`config.mk`:
```
export PLATFORM = asap7
export DESIGN_NAME = paddle_axis
export DESIGN_NICKNAME = d
export VERILOG_FILES = /design/src/rtl/paddle_axis.sv
export SDC_FILE = /design/constraint.sdc
export NUM_CORES = 1
export LEC_CHECK = 0
export ABC_CLOCK_PERIOD_IN_PS = 719
export BUFFER_PORTS_ARGS = -buffer_cell BUFx2_ASAP7_75t_R
export CORE_MARGIN = 1
export CORE_UTILIZATION = 50
export CORNER = WC
export CTS_CLUSTER_DIAMETER = 30
export DETAILED_ROUTE_END_ITERATION = 8
export GPL_ROUTABILITY_DRIVEN = 0
export PLACE_DENSITY_LB_ADDON = 0.12
export SLEW_MARGIN = 30
export SYNTH_ARGS = -nofsm -noshare
export SYNTH_HDL_FRONTEND = slang
export SYNTH_SLANG_ARGS = --single-unit
```
`constraint.sdc`:
```
# times in ps, capacitances in fF
create_clock -name pixel_clk -period 719 [get_ports pixel_clk]
set_input_delay 71.9 -clock pixel_clk [delete_from_list [all_inputs] [get_ports pixel_clk]]
set_output_delay 71.9 -clock pixel_clk [all_outputs]
set_load 5 [all_outputs]
```
`src/rtl/paddle_axis.sv`:
```
// Frame-rate paddle controller for one Pong player: synchronised, debounced buttons drive a
// clamped, accelerating paddle along one axis; extents and pixel colour are exported.
module paddle_axis #(
  parameter int          HRES       = 1280,
  parameter int          VRES       = 720,
  parameter int          AXIS       = 0,
  parameter int          LEN        = 200,
  parameter int          THICK      = 20,
  parameter int          CROSS_POS  = 700,
  parameter int          INIT_POS   = 540,
  parameter int          VEL_MIN    = 4,
  parameter int          VEL_MAX    = 16,
  parameter int          ACCEL      = 2,
  parameter int          DEB_CYCLES = 16,
  parameter logic [23:0] COLOR      = 24'hEFE62E
) (
  input  logic               pixel_clk,
  input  logic               rst,
  input  logic               fsync,
  input  logic signed [11:0] hpos,
  input  logic signed [11:0] vpos,
  input  logic               btn_neg,
  input  logic               btn_pos,
  output logic [23:0]        pixel,
  output logic               active,
  output logic signed [11:0] pos_lo,
  output logic signed [11:0] pos_hi,
  output logic [1:0]         dir
);

  localparam int ResAx  = (AXIS == 0) ? HRES : VRES;
  localparam int PosMax = ResAx - LEN;
  localparam int CntW   = $clog2(DEB_CYCLES + 1);

  localparam logic signed [12:0] PosMaxS = 13'(PosMax);
  localparam logic signed [11:0] CrossLo = 12'(CROSS_POS);
  localparam logic signed [11:0] CrossHi = 12'(CROSS_POS + THICK - 1);

  if (VEL_MIN > VEL_MAX) begin : g_err_vel
    $error("paddle_axis: VEL_MIN exceeds VEL_MAX");
  end
  if (LEN > ResAx) begin : g_err_len
    $error("paddle_axis: LEN exceeds axis resolution");
  end
  if (INIT_POS < 0 || INIT_POS > PosMax) begin : g_err_init
    $error("paddle_axis: INIT_POS out of range");
  end
  if (DEB_CYCLES < 1) begin : g_err_deb
    $error("paddle_axis: DEB_CYCLES must be at least 1");
  end

  // Index 0 is the neg button, index 1 the pos button.
  logic [1:0]        sync1_q, sync2_q;
  logic [1:0]        deb_q, deb_d;
  logic [1:0]        req_q, req_d;
  logic [1:0]        eff;
  logic [CntW-1:0]   cnt_q [2];
  logic [CntW-1:0]   cnt_d [2];

  logic signed [11:0] pos_q, pos_d;
  logic [1:0]         dir_q, dir_d, mv_dir;
  logic [11:0]        spd_q, spd_d, spd_new;
  logic [12:0]        spd_sum;
  logic signed [12:0] pos_ext, spd_ext, pos_mv;

  always_comb begin : p_debounce
    for (int i = 0; i < 2; i++) begin
      deb_d[i] = deb_q[i];
      cnt_d[i] = '0;
      if (sync2_q[i] != deb_q[i]) begin
        if (cnt_q[i] == CntW'(DEB_CYCLES)) begin
          deb_d[i] = sync2_q[i];
        end else begin
          cnt_d[i] = cnt_q[i] + CntW'(1);
        end
      end
    end
  end

  // A tap that debounces and releases within one frame still counts via the sticky flag.
  assign eff   = req_q | deb_q;
  assign req_d = fsync ? 2'b00 : eff;

  always_comb begin : p_move
    pos_d   = pos_q;
    dir_d   = dir_q;
    spd_d   = spd_q;
    mv_dir  = eff[1] ? 2'b10 : 2'b01;
    spd_sum = {1'b0, spd_q} + 13'(ACCEL);
    if (dir_q != mv_dir) begin
      spd_new = 12'(VEL_MIN);
    end else if (spd_sum > 13'(VEL_MAX)) begin
      spd_new = 12'(VEL_MAX);
    end else begin
      spd_new = spd_sum[11:0];
    end
    pos_ext = $signed({pos_q[11], pos_q});
    spd_ext = $signed({1'b0, spd_new});
    pos_mv  = eff[1] ? (pos_ext + spd_ext) : (pos_ext - spd_ext);
    if (fsync) begin
      if (eff[0] ^ eff[1]) begin
        dir_d = mv_dir;
        spd_d = spd_new;
        if (pos_mv < 13'sd0) begin
          pos_d = '0;
        end else if (pos_mv > PosMaxS) begin
          pos_d = PosMaxS[11:0];
        end else begin
          pos_d = pos_mv[11:0];
        end
      end else begin
        dir_d = 2'b00;
        spd_d = 12'(VEL_MIN);
      end
    end
  end

  always_ff @(posedge pixel_clk) begin
    if (rst) begin
      sync1_q <= '0;
      sync2_q <= '0;
      deb_q   <= '0;
      cnt_q   <= '{default: '0};
      req_q   <= '0;
      pos_q   <= 12'(INIT_POS);
      dir_q   <= 2'b00;
      spd_q   <= 12'(VEL_MIN);
    end else begin
      sync1_q <= {btn_pos, btn_neg};
      sync2_q <= sync1_q;
      deb_q   <= deb_d;
      cnt_q   <= cnt_d;
      req_q   <= req_d;
      pos_q   <= pos_d;
      dir_q   <= dir_d;
      spd_q   <= spd_d;
    end
  end

  logic signed [11:0] along, across;

  assign along  = (AXIS == 0) ? hpos : vpos;
  assign across = (AXIS == 0) ? vpos : hpos;
  assign pos_lo = pos_q;
  assign pos_hi = pos_q + $signed(12'(LEN - 1));
  assign dir    = dir_q;
  assign active = (along >= pos_q) && (along <= pos_hi) &&
                  (across >= CrossLo) && (across <= CrossHi);
  assign pixel  = active ? COLOR : 24'h0;

endmodule

```
==> out/qor_table.md, run 1 <==
| Stage | Parameter | Value |
| --- | --- | --- |
| synthesis | Async set-or-reset flop fraction in the synthesized netlist | 0 |
| floorplan | Effective utilization at floorplan | 0.5169 |
| placement | PortBufs | 68 |
| setup path | Worst Path Arrival | 698 ps |
| timing | Final Critical Period | 769.6 ps |
| run | Max-capacitance violation count | 0 |
| power | Power dissipated by switching net loads | 24.15 µW |
| synthesis | Seq/Total Area, Yosys | 0.2236 |
| timing | Final Hold Fails | 0 |
| clocking | Clk pin slew, worst setup/hold paths | 60 ps |
| setup path | Endpoint required time on the critical path | 647 ps |
| run status | Run status | finished, violations left |
| synthesis | Synth Flop Type | DFFHQNx1 |
| power | Power per Cell Area | 1840 mW/mm² |
| synthesis | Cell variety after synth | 45 |
| synthesis | Avg Synthesized Cell Area | 0.1186 µm² |
| clocking | Deepest clock path buffer count | 2 |
| setup path | Ordered list of cells on the worst path | AND3x2, AO21x1, AND2x2, AO221x1, OA21x2, MAJx2, MAJx2, MAJx2, OA211x2, OA22x2, OA21x2, BUFx3 |
| setup path | Worst setup startpoint | pos_lo[1] |
| timing | Share of the cycle needed by the critical path after routing | 1.070 |
| synthesis | Synthesized netlist cell count | 396 |
| clocking | TritonCTS clock tree | done |
| detailed routing | Number of design rule violations left after detail routing | 0 |
| setup path | Kind of start point of the critical path | flip-flop |
| timing | Slew at the pin closest to its max-slew limit | 145.9 ps |
| synthesis | Netlist Area Pre-Place | 46.95 µm² |
| power | Sequential power share | 0.447 |
| detailed routing | Remaining number of nets flagged by the antenna check after routing | 0 |
| min path | Class of the tightest hold or removal check | input pin to flip-flop |
| grt | Number of global-route vias before repair | 3,577 |
| timing | Normalized max-slew margin | 0.5442 |
| floorplan | Top-level I/O count | 80 |
| grt | Overall track demand over capacity in global routing | 0.08512 |
| placement | Worst setup slack after placement | -45.63 ps |
| power | Part of the total power dissipated in the clock network | 0.435 |
| setup path | Most prevalent standard cell on the critical path | MAJx2 |
| floorplan | Die outline height | 11.69 µm |
| finish | Antenna diode count | 0 |
| power | Internal power | 80.29 µW |
| power | Fraction of power consumed by combinational cells | 0.117 |
| clocking | Sinks on Clock Net | 36 |
| detailed routing | Number of optimization iterations in the first detailed-route pass | 3 |
| floorplan | Die width | 11.69 µm |
| detailed routing | Total M3 wirelength after detailed routing | 471 µm |
| detailed routing | M4 Routed Length | 69 µm |
| clocking | CTS Buf Count | 5 |
| setup path | Critical-path maximum fanout | 8 |
| detailed routing | Routed length per instance | 1.672 µm |
| grt | Global-route wire length before repair | 1552 µm |
| finish | Net count, final | 520 |
| timing | Maximum clock frequency | 1.299 GHz |
| clocking | Maximum level of the CTS H-tree | 2 |
| power | Cell leakage power | 0.9079 µW |
| finish | Fraction of final layout cells with drive strength greater than 1 | 0.5316 |
| synthesis | Largest area contributor in the synthesized netlist | DFFHQNx1 |
| timing | Final setup viols | 28 |
| timing | Max Slew Vio Count | 0 |
| setup path | Crit-path max cell delay | 103 ps |
| floorplan | Number of cell rows | 35 |
| setup path | Critical path type | flip-flop to output pin |
| detailed routing | Final wirelength | 938 µm |
| placement | Half-perimeter wire length after detailed placement | 742.3 µm |
| power | Switching share of total power | 0.2293 |
| setup path | Beginning of the worst register-to-register path | deb_q[1] |
| timing | Fin Clk Skew | 8.093 ps |
| power | Largest vdd supply drop | 1.111 mV |
| setup path | Critical Path End Type | output pin |
| timing | Final WS setup | -50.56 ps |
| detailed routing | Detailed router's first-iteration violation count | 81 |
| synthesis | Warnings, synthesis | 1 |
| min path | Worst Min Path Start | btn_neg |
| detailed routing | Vias | 3,705 |
| run status | Violations in the final reports | setup timing |
| synthesis | Share of the synthesized area in the top cell type | 0.2236 |
| clocking | Cell at the root of the clock tree | BUFx2 |
| finish | Utilization after layout | 0.6303 |
| synthesis | Post-synthesis sequential element count | 36 |
| setup path | Critical path's slowest cell | DFFHQNx1 |
| clocking | Source-to-sink clock delay at the later pin of the worst-skew pair | 81 ps |
| floorplan | Area enclosed by the die boundary | 136.6 µm² |
| detailed routing | M2 Routed Length | 350 µm |
| grt | GRT overflow | 0 |
| detailed routing | Vias/cell | 6.604 |
| synthesis | Top area cells in the synthesized netlist | DFFHQNx1, BUFx2, XNOR2x2, AND2x2, NAND2x1 |
| finish | Area growth from synthesis to layout | 21.96% |
| timing | Unrepaired setup endpoints after global routing | yes |
| floorplan | Area of the placeable core | 90.83 µm² |
| grt | Maximum number of pins on one net before global-route repair | 22 |
-- synthesized netlist by cell type (6+ instances only) --
cell	number
OA21x2	16
OR2x2	11
XNOR2x2	20
AND3x1	19
INVx1	37
AOI211x1	8
OR3x1	18
DFFHQNx1	36
AO21x1	16
OA211x2	15
AND2x2	25
BUFx2	45
AO221x1	6
NOR2x1	14
OAI21x1	15
NAND2x1	25
XOR2x2	6
MAJx2	12
-- worst max-delay path, delay by kind of cell (launching register included) --
family / cells / cell delay [ps]
AOI/OAI and AO/OA: 6 / 262
adders and majority gates: 3 / 130
buffers and inverters: 1 / 44
DFF: 1 / 103
and+or+nand+nor: 2 / 75
-- cell type report --
| type | count | area [µm²] |
|---|---|---|
| Clock buffer | 7 | 1.239 |
| Clock inverter | 1 | 0.1021 |
| Timing Repair Buffer | 127 | 9.812 |
| Inverter | 38 | 1.691 |
| Tap cell | 70 | 2.041 |
| Sequential cell | 36 | 10.50 |
| Fill cell | 543 | 33.58 |
| Multi-Input combinational cell | 273 | 31.48 |
| Tie cell | 9 | 0.3937 |
-- metal layers --
layer / GRT usage / share of wire / vias up
M4: 0.01999 / 0.074 / 56
M5: 0.02769 / 0.050 / 0
M3: 0.1829 / 0.50 / 178
M2: 0.1808 / 0.37 / 1960
M6: 0 / 0 / 0
M1: - / - / 1511
M7: 0 / 0 / -
-- flip-flops by register name, indices dropped and copies added, names as in the netlist --
name     flops
req_q        2
cnt_q       10
dir          2
spd_q        5
pos_lo      11
sync1_q      2
deb_q        2
sync2_q      2
-- power by group through the flow --
stage | logic, µW | registers, µW | clock network (µW)
floorplan | 9.08 | 49.1 | 0
global placement | 11.8 | 49.1 | 0
detailed placement | 11.8 | 49.1 | 0
CTS | 12.2 | 47.1 | 46.2
global route | 12.9 | 47.2 | 47.7
finish | 12.4 | 47.1 | 45.9
-- metrics by stage --
stage / cell area [µm²] / cells / power, µW / hold WS [ps] / TNS, ps
2_1_floorplan: 48.26 / 404 / 58.22 / 71.70 / -1093
3_3_place_gp: 54.24 / 540 / 60.88 / 72.03 / -190.9
3_5_place_dp: 54.24 / 540 / 60.97 / 72.78 / -288.8
4_1_cts: 56.85 / 556 / 105.4 / 6.766 / -1020
5_1_grt: 57.26 / 561 / 107.8 / 1.522 / -1628
6_report: 57.26 / 561 / 105.4 / 9.277 / -948.4
-- repair_timing --
item | in CTS | in global routing
endpoints found under the hold margin | 0 | 0
gates cloned | 2 | 0
setup endpoints to repair | 28 | 28
resized for setup | 28 | 1
hold buffers | 0 | 0
pin swaps | 19 | 7
setup buffers | 6 | 3
-- logic make-up after synthesis --
| logic type | share of synthesized area |
|---|---|
| buffers and inverters | 0.1171 |
| AOI/OAI and AO/OA | 0.2599 |
| adders and majority gates | 0.03789 |
| DFF | 0.2236 |
| xor gates and xnor gates | 0.09255 |
| other | 0.0009317 |
| and+or+nand+nor | 0.2680 |
-- cell usage in the layout, fill, tap and decap left out, drive strengths merged, types with 6 or more instances in the layout --
cell and count:
BUF 134, INV 39, DFFHQN 36, NAND2 26, AND2 26, XNOR2 21, OR3 19, AND3 19
OA21 18, AO21 16, OAI21 15, OA211 15, NOR2 15, MAJ 12, OR2 11, TIELO 9
AOI211 8, AO221 6, XOR2 6
-- path summary, 6_finish.rpt --
kind / slack [ps] / endpoint / cells past startpoint
worst min-delay path: 9 / sync1_q[0] / 2
worst min register to register: 71 / sync2_q[1] / 1
worst max register to register: -39 / pos_lo[6] / 15
worst max-delay path: -51 / pixel[22] / 12
No activity file was read; power rests on OpenSTA's default activity.
==> run 2, diff against run 1 <==
--- a/config.mk
+++ b/config.mk
@@ -5,10 +5,11 @@
 export SDC_FILE = /design/constraint.sdc
 export NUM_CORES = 1
 export LEC_CHECK = 0
+export ABC_AREA = 1
 export ABC_CLOCK_PERIOD_IN_PS = 719
 export BUFFER_PORTS_ARGS = -buffer_cell BUFx2_ASAP7_75t_R
 export CORE_MARGIN = 1
-export CORE_UTILIZATION = 50
+export CORE_UTILIZATION = 51
 export CORNER = WC
 export CTS_CLUSTER_DIAMETER = 30
 export DETAILED_ROUTE_END_ITERATION = 8
==> out/qor_table.md, run 2 <==
| Stage | Parameter | Value | Delta |
| --- | --- | --- | --- |
| floorplan | Die outline height | 11.90 µm | +1.8% |
| finish | Cell Count, Final, Fillers Out | 632 | +13% |
| timing | Final Hold Fails | 0 | unchanged |
| floorplan | Area of the placeable core | 95.53 µm² | +5.2% |
| synthesis | Largest area contributor in the synthesized netlist | DFFHQNx1 |  |
| run | Max-capacitance violation count | 0 | unchanged |
| placement | Placed Instances | 598 | +11% |
| setup path | Critical-path maximum fanout | 8 | unchanged |
| synthesis | Avg Synthesized Cell Area | 0.1112 µm² | -6.2% |
| setup path | Endpoint required time on the critical path | 647 ps | about the same |
| grt | GR M2 Demand/Resource | 0.1744 | -0.006422 |
| finish | Area growth from synthesis to layout | 27.57% |  |
| detailed routing | M2 Routed Length | 357 µm | +2.0% |
| finish | Fraction of final layout cells with drive strength greater than 1 | 0.4393 | -0.09228 |
| finish | Commonest non-fill, non-tap cell in the layout | BUFx2 |  |
| detailed routing | Vias/cell | 6.095 | -7.7% |
| synthesis | Async set-or-reset flop fraction in the synthesized netlist | 0 | unchanged |
| detailed routing | M4 Routed Length | 89 µm | +29% |
| synthesis | Cell with the most instances after synthesis | INVx1 |  |
| floorplan | Top-level I/O count | 80 | unchanged |
| detailed routing | Remaining number of nets flagged by the antenna check after routing | 0 | unchanged |
| detailed routing | Detailed router's first-iteration violation count | 35 | -57% |
| grt | Fraction of M4 tracks used by global routing | 0.02660 | +0.006617 |
| timing | Maximum clock frequency | 1.312 GHz | +1.0% |
| synthesis | Warnings, synthesis | 1 | unchanged |
| grt | Overall track demand over capacity in global routing | 0.08569 | +0.0005690 |
| finish | Reg area | 10.51 µm² | +0.14% |
| synthesis | Synth Flop Type | DFFHQNx1 |  |
| placement | Total placed instance area | 57.62 µm² | +6.2% |
| floorplan | Die width | 11.90 µm | +1.8% |
| finish | Number of flip-flops under the largest register name | 11 | unchanged |
| clocking | Clk pin slew, worst setup/hold paths | 59 ps | about the same |
| synthesis | Netlist Area Pre-Place | 50.02 µm² | +6.6% |
| placement | Half-perimeter wire length after detailed placement | 779.6 µm | +5.0% |
| finish | Net count, final | 589 | +13% |
| synthesis | Seq/Total Area, Yosys | 0.2099 | -0.01375 |
| detailed routing | Vias | 3,852 | +4.0% |
| power | Largest vdd supply drop | 0.8247 mV | -26% |
| detailed routing | Number of optimization iterations in the first detailed-route pass | 3 | unchanged |
| finish | Area taken by multi-input logic gates | 34.09 µm² | +8.3% |
| setup path | Critical Path End Type | output pin |  |
| grt | Global-route wire length before repair | 1592 µm | +2.6% |
| timing | Unrepaired setup endpoints after global routing | yes |  |
| finish | FILL cells | 519 | -4.4% |
| clocking | Cell at the root of the clock tree | BUFx2 |  |
| floorplan | Area enclosed by the die boundary | 141.7 µm² | +3.7% |
| power | Cell leakage power | 1.083 µW | +19% |
| timing | WHS | 11.27 ps | +1.991 ps |
| power | Power per Cell Area | 1483 mW/mm² | -19% |
| detailed routing | Total M3 wirelength after detailed routing | 503 µm | +6.8% |
| clocking | Maximum level of the CTS H-tree | 2 | unchanged |
| setup path | Critical path type | flip-flop to output pin |  |
| finish | Post-Layout Inst Area | 63.82 µm² | +11% |
| timing | Final WS setup | -42.93 ps | +7.634 ps |
| detailed routing | Number of design rule violations left after detail routing | 0 | unchanged |
| floorplan | Effective utilization at floorplan | 0.5237 | +0.006797 |
| synthesis | Top area cells in the synthesized netlist | DFFHQNx1, AOI21x1, NAND2x1, XOR2x2, OAI21x1 |  |
| clocking | # hold bufs at CTS | 0 | unchanged |
| clocking | CTS Buf Count | 5 | unchanged |
| grt | Number of global-route vias before repair | 3,670 | +2.6% |
| detailed routing | Final wirelength | 983 µm | +4.8% |
| timing | Slew at the pin closest to its max-slew limit | 147.3 ps | +1.485 ps |
| grt | M3 demand-to-capacity share in global routing | 0.1939 | +0.01103 |
| synthesis | Commonest cells post-synth | INVx1, NAND2x1, BUFx2, AOI21x1, DFFHQNx1 |  |
| clocking | Source-to-sink clock delay at the later pin of the worst-skew pair | 81 ps | about the same |
| clocking | TritonCTS clock tree | done |  |
| timing | Share of the cycle needed by the critical path after routing | 1.060 | -0.01062 |
| run status | Violations in the final reports | setup timing |  |
| timing | Normalized max-slew margin | 0.5396 | -0.004643 |
| run status | Run status | finished, violations left |  |
| finish | Leading cell types in the layout, fill and taps excluded | BUFx2, INVx1, NAND2x1 |  |
| synthesis | Post-synthesis sequential element count | 36 | unchanged |
| grt | GRT overflow | 0 | unchanged |
| setup path | Kind of start point of the critical path | flip-flop |  |
| min path | Class of the tightest hold or removal check | input pin to flip-flop |  |
| placement | PortBufs | 68 | unchanged |
| detailed routing | Routed length per instance | 1.555 µm | -7.0% |
| finish | Antenna diode count | 0 | unchanged |
| floorplan | Number of cell rows | 36 | +2.9% |
| synthesis | Share of the synthesized area in the top cell type | 0.2099 | -0.01375 |
| grt | Grt peak-use layer | M3 |  |
| clocking | Sinks on Clock Net | 36 | unchanged |
| synthesis | Cell variety after synth | 39 | -13% |
| grt | Maximum number of pins on one net before global-route repair | 20 | -9.1% |
| setup path | Worst Path Arrival | 690 ps | -8 ps |
| timing | Final setup viols | 19 | -32% |
| timing | Final Critical Period | 761.9 ps | -7.634 ps |
| synthesis | Synthesized netlist cell count | 450 | +14% |
| clocking | Deepest clock path buffer count | 2 | unchanged |
| timing | Max Slew Vio Count | 0 | unchanged |
| power | Final Power | 94.67 µW | -10% |
| timing | Fin Clk Skew | 9.051 ps | +0.9582 ps |
run 2: layout make-up:
cell class | count | area share
Tap cell | 72 | 0.03290
Clock buffer | 7 | 0.01576
Sequential cell | 36 | 0.1647
Multi-Input combinational cell | 299 | 0.5342
Inverter | 72 | 0.05300
Tie cell | 9 | 0.006169
Timing Repair Buffer | 136 | 0.1921
Clock inverter | 1 | 0.001142
run 2: cells by family after synthesis:
logic type,count (synthesis),synth area share
DFF,36,0.2099
adders and majority gates,4,0.01195
other,1,0.0008744
and+or+nand+nor,150,0.2944
xor gates and xnor gates,24,0.07695
buffers and inverters,116,0.1349
AOI/OAI and AO/OA,119,0.2711
run 2: critical path: stages, from the launching register on:
cell,delay [ps]
DFFHQNx2,115
BUFx3,39
OR2x2,35
MAJx2,39
AO21x1,36
AO22x1,41
AO21x1,32
OA21x2,26
MAJx2,41
AOI21x1,21
NOR2x1,22
OR3x1,48
AND2x4,34
AND2x4,42
BUFx6f,36
run 2: layer usage:
metal	vias to the layer above	part of all wire
M4	39	0.091
M6	0	0
M7	-	0
M3	163	0.51
M5	0	0.034
M1	1632	-
M2	2018	0.36
run 2: what timing repair did:
action / 4_1_cts / 5_1_grt
resized for setup: 64 / 15
setup endpoints to repair: 25 / 28
pin swaps: 14 / 33
gates cloned: 2 / 0
setup buffers: 13 / 11
run 2: metrics by stage:
stage / TNS [ps] / worst slack (ps) / utilization
final: -678.8 / -42.93 / 0.6680
after global placement: -16.20 / -5.643 / 0.6032
after detailed placement: -61.53 / -15.44 / 0.6032
after global routing: -1299 / -64.95 / 0.6680
after CTS: -698.5 / -43.97 / 0.6471
after floorplan: -409.5 / -29.04 / -
run 2: final timing paths:
kind	start	endpoint	slack, ps	depth (start not counted)
max	pos_lo[0]	pixel[17]	-43	14
min	btn_neg	sync1_q[0]	11	2
max reg2reg	dir[1]	pos_lo[3]	-5	21
min reg2reg	sync1_q[0]	sync2_q[0]	71	1
run 2: where the power goes:
part           internal, µW  switching, µW  total [µW]
sequential             46.5          0.236        46.9
combinational          3.68           4.68        9.32
clock                  21.5           16.9        38.5
==> run 3, diff against run 2 <==
--- a/config.mk
+++ b/config.mk
@@ -8,13 +8,14 @@
 export ABC_AREA = 1
 export ABC_CLOCK_PERIOD_IN_PS = 719
 export BUFFER_PORTS_ARGS = -buffer_cell BUFx2_ASAP7_75t_R
-export CORE_MARGIN = 1
 export CORE_UTILIZATION = 51
 export CORNER = WC
+export CTS_BUF_LIST = BUFx8_ASAP7_75t_R BUFx16f_ASAP7_75t_R
 export CTS_CLUSTER_DIAMETER = 30
 export DETAILED_ROUTE_END_ITERATION = 8
 export GPL_ROUTABILITY_DRIVEN = 0
 export PLACE_DENSITY_LB_ADDON = 0.12
+export SETUP_SLACK_MARGIN = 50.0
 export SLEW_MARGIN = 30
 export SYNTH_ARGS = -nofsm -noshare
 export SYNTH_HDL_FRONTEND = slang
==> out/qor_table.md, run 3 (synthesis gave the netlist of run 2 again) <==
| Stage | Parameter | Value | Delta |
| --- | --- | --- | --- |
| run status | Run status | finished, violations left |  |
| run status | Violations in the final reports | setup timing |  |
| setup path | Bufs and invs on worst path | 2 | unchanged |
| setup path | Critical path's slowest cell | DFFHQNx2 |  |
| floorplan | Effective utilization at floorplan | 0.5237 | unchanged |
| setup path | Worst Path Arrival | 671 ps | -19 ps |
| timing | Final Hold Fails | 0 | unchanged |
| finish | Area taken by multi-input logic gates | 34.06 µm² | about the same |
| power | Switching share of total power | 0.2318 | +0.001196 |
| power | Fraction of power consumed by combinational cells | 0.091 | -0.007 |
| placement | Worst setup slack after placement | -10.07 ps | +5.374 ps |
| detailed routing | Vias/cell | 6.112 | +0.28% |
| setup path | Critical-path maximum fanout | 5 | -3 |
| placement | Total placed instance area | 59.49 µm² | +3.2% |
| grt | Grt peak-use layer | M3 |  |
| grt | GR M2 Demand/Resource | 0.1841 | +0.009724 |
| timing | Normalized max-slew margin | 0.5594 | +0.01987 |
| grt | M3 demand-to-capacity share in global routing | 0.2097 | +0.01572 |
| setup path | Critical path type | flip-flop to output pin |  |
| finish | Leading cell types in the layout, fill and taps excluded | BUFx2, INVx1, NAND2x1 |  |
| grt | Overall track demand over capacity in global routing | 0.09130 | +0.005612 |
| clocking | # hold bufs at CTS | 0 | unchanged |
| grt | GRT overflow | 0 | unchanged |
| floorplan | Die width | 11.90 µm | unchanged |
| setup path | Crit-path max cell delay | 106 ps | -9 ps |
| clocking | Cell at the root of the clock tree | BUFx8 |  |
| grt | Number of global-route vias before repair | 3,794 | +3.4% |
| detailed routing | Number of optimization iterations in the first detailed-route pass | 3 | unchanged |
| timing | Maximum clock frequency | 1.345 GHz | +2.5% |
| detailed routing | Final wirelength | 1031 µm | +4.9% |
| finish | Fraction of final layout cells with drive strength greater than 1 | 0.4421 | +0.002820 |
| placement | Half-perimeter wire length after detailed placement | 830.6 µm | +6.5% |
| timing | Total negative slack for setup checks | -346.2 ps | +332.6 ps |
| clocking | CTS Buf Count | 5 | unchanged |
| timing | Fin Clk Skew | 4.273 ps | -4.779 ps |
| setup path | Kind of cell adding the most delay to the critical path | simple AND/OR/NAND/NOR gates |  |
| finish | Area growth from synthesis to layout | 29.58% |  |
| power | Internal power | 77.78 µW | +8.4% |
| setup path | Endpoint required time on the critical path | 647 ps | about the same |
| finish | Commonest non-fill, non-tap cell in the layout | BUFx2 |  |
| finish | Antenna diode count | 0 | unchanged |
| clocking | Maximum level of the CTS H-tree | 2 | unchanged |
| finish | Number of flip-flops under the largest register name | 11 | unchanged |
| grt | Global-route wire length before repair | 1683 µm | +5.7% |
| power | Cell leakage power | 1.109 µW | +2.4% |
| run | Max-capacitance violation count | 0 | unchanged |
| setup path | Ordered list of cells on the worst path | BUFx3, OR2x2, MAJx2, AO21x1, AO22x1, AO21x1, OA21x2, MAJx2, AOI21x1, NOR2x1, OR3x1, AND2x4, AND2x6, BUFx6f |  |
| power | Largest vdd supply drop | 0.9904 mV | +20% |
| timing | Slew at the pin closest to its max-slew limit | 141.0 ps | -6.358 ps |
| floorplan | Area enclosed by the die boundary | 141.7 µm² | unchanged |
| clocking | Source-to-sink clock delay at the later pin of the worst-skew pair | 69 ps | -12 ps |
| floorplan | Number of cell rows | 36 | unchanged |
| floorplan | Area of the placeable core | 95.53 µm² | unchanged |
| detailed routing | Remaining number of nets flagged by the antenna check after routing | 0 | unchanged |
| timing | Final setup viols | 21 | +2 |
| finish | FILL cells | 529 | +1.9% |
| timing | Share of the cycle needed by the critical path after routing | 1.034 | -0.02598 |
| finish | Post-Layout Inst Area | 64.82 µm² | +1.6% |
| floorplan | Top-level I/O count | 80 | unchanged |
| timing | Max Slew Vio Count | 0 | unchanged |
| timing | Final Critical Period | 743.2 ps | -18.68 ps |
| detailed routing | Number of design rule violations left after detail routing | 0 | unchanged |
| clocking | Clk pin slew, worst setup/hold paths | 26 ps | -33 ps |
| finish | Reg area | 10.51 µm² | unchanged |
| clocking | Sinks on Clock Net | 36 | unchanged |
| detailed routing | Detailed router's first-iteration violation count | 40 | +14% |
| power | Power dissipated by switching net loads | 23.80 µW | +9.0% |
| placement | PortBufs | 68 | unchanged |
| timing | Final WS setup | -24.25 ps | +18.68 ps |
| grt | Maximum number of pins on one net before global-route repair | 20 | unchanged |
| setup path | Kind of start point of the critical path | flip-flop |  |
| clocking | Deepest clock path buffer count | 2 | unchanged |
| timing | Unrepaired setup endpoints after global routing | yes |  |
| power | Sequential power share | 0.460 | -0.035 |
| detailed routing | Routed length per instance | 1.606 µm | +3.2% |
| power | Part of the total power dissipated in the clock network | 0.449 | +0.043 |
| min path | Class of the tightest hold or removal check | input pin to flip-flop |  |
| finish | Net count, final | 599 | +1.7% |
| setup path | Critical Path End Type | output pin |  |
| floorplan | Die outline height | 11.90 µm | unchanged |
| detailed routing | Vias | 3,924 | +1.9% |
| grt | Fraction of M4 tracks used by global routing | 0.02198 | -0.004627 |
| power | Power per Cell Area | 1584 mW/mm² | +6.8% |
| clocking | TritonCTS clock tree | done |  |
[run 3: changes by cell type in the layout (fill, tap and decap cells not counted), sizes merged]
| cell | previous run | this run |
|---|---|---|
| BUF | 143 | 152 |
| INV | 73 | 74 |
[run 3: worst paths after layout]
path	startpoint	to	slack, ps	cells past startpoint
worst max register to register	dir[1]	pos_lo[1]	-7	18
worst min-delay path	btn_neg	sync1_q[0]	32	2
worst min register to register	sync1_q[0]	sync2_q[0]	73	1
worst max-delay path	pos_lo[0]	pixel[3]	-24	14
[run 3: area by class of cell]
cell class | instances | area share
tap | 72 | 0.03239
timing repair buffer | 146 | 0.2009
inverter | 72 | 0.05173
tie | 9 | 0.006073
multi-input combinational | 299 | 0.5254
clock inverter | 2 | 0.002924
clock buffer | 6 | 0.01844
sequential | 36 | 0.1622
[run 3: worst reg2reg max path: stages (launching register included)]
cell and delay, ps:
DFFHQNx1 99, INVx2 24, NOR2x1 24, NAND2x2 33, AND2x4 40, NOR2x2 25, NAND3x1 33, NAND2x2 24
FAx1 58, NOR3x1 37, OAI21x1 41, OAI21x1 28, AO21x1 44, XOR2x2 57, NOR2x1 18, AOI21x1 26
BUFx6f 44, NAND3x1 26, AOI21x1 20
[run 3: through the flow]
stage | cells | power, µW | hold WS [ps] | utilization
5_1_grt | 642 | 105.1 | 29.49 | 0.6786
2_1_floorplan | 458 | 55.70 | 71.70 | -
3_3_place_gp | 617 | 57.74 | 73.79 | 0.6227
6_report | 642 | 102.7 | 32.46 | 0.6786
4_1_cts | 637 | 103.3 | 32.68 | 0.6662
3_5_place_dp | 617 | 57.82 | 73.97 | 0.6227
[run 3: repair_timing]
item | in CTS | in global routing
pin swaps | 12 | 16
cloned | 2 | 0
endpoints found under the setup margin | 27 | 28
gates resized for setup | 60 | 10
setup buffers | 10 | 5
[run 3: routing by layer]
layer,part of all wire,wire [µm]
M6,0,0
M5,0.030,31
M4,0.081,84
M2,0.36,370
M7,0,0
M3,0.53,545
[run 3: power by group through the flow]
| stage | clock network, µW | registers [µW] | logic [µW] |
|---|---|---|---|
| floorplan | 0 | 48.9 | 6.81 |
| global placement | 0 | 48.9 | 8.84 |
| detailed placement | 0 | 48.9 | 8.92 |
| CTS | 46.8 | 47.3 | 9.26 |
| global route | 48.1 | 47.2 | 9.73 |
| finish | 46.1 | 47.3 | 9.35 |
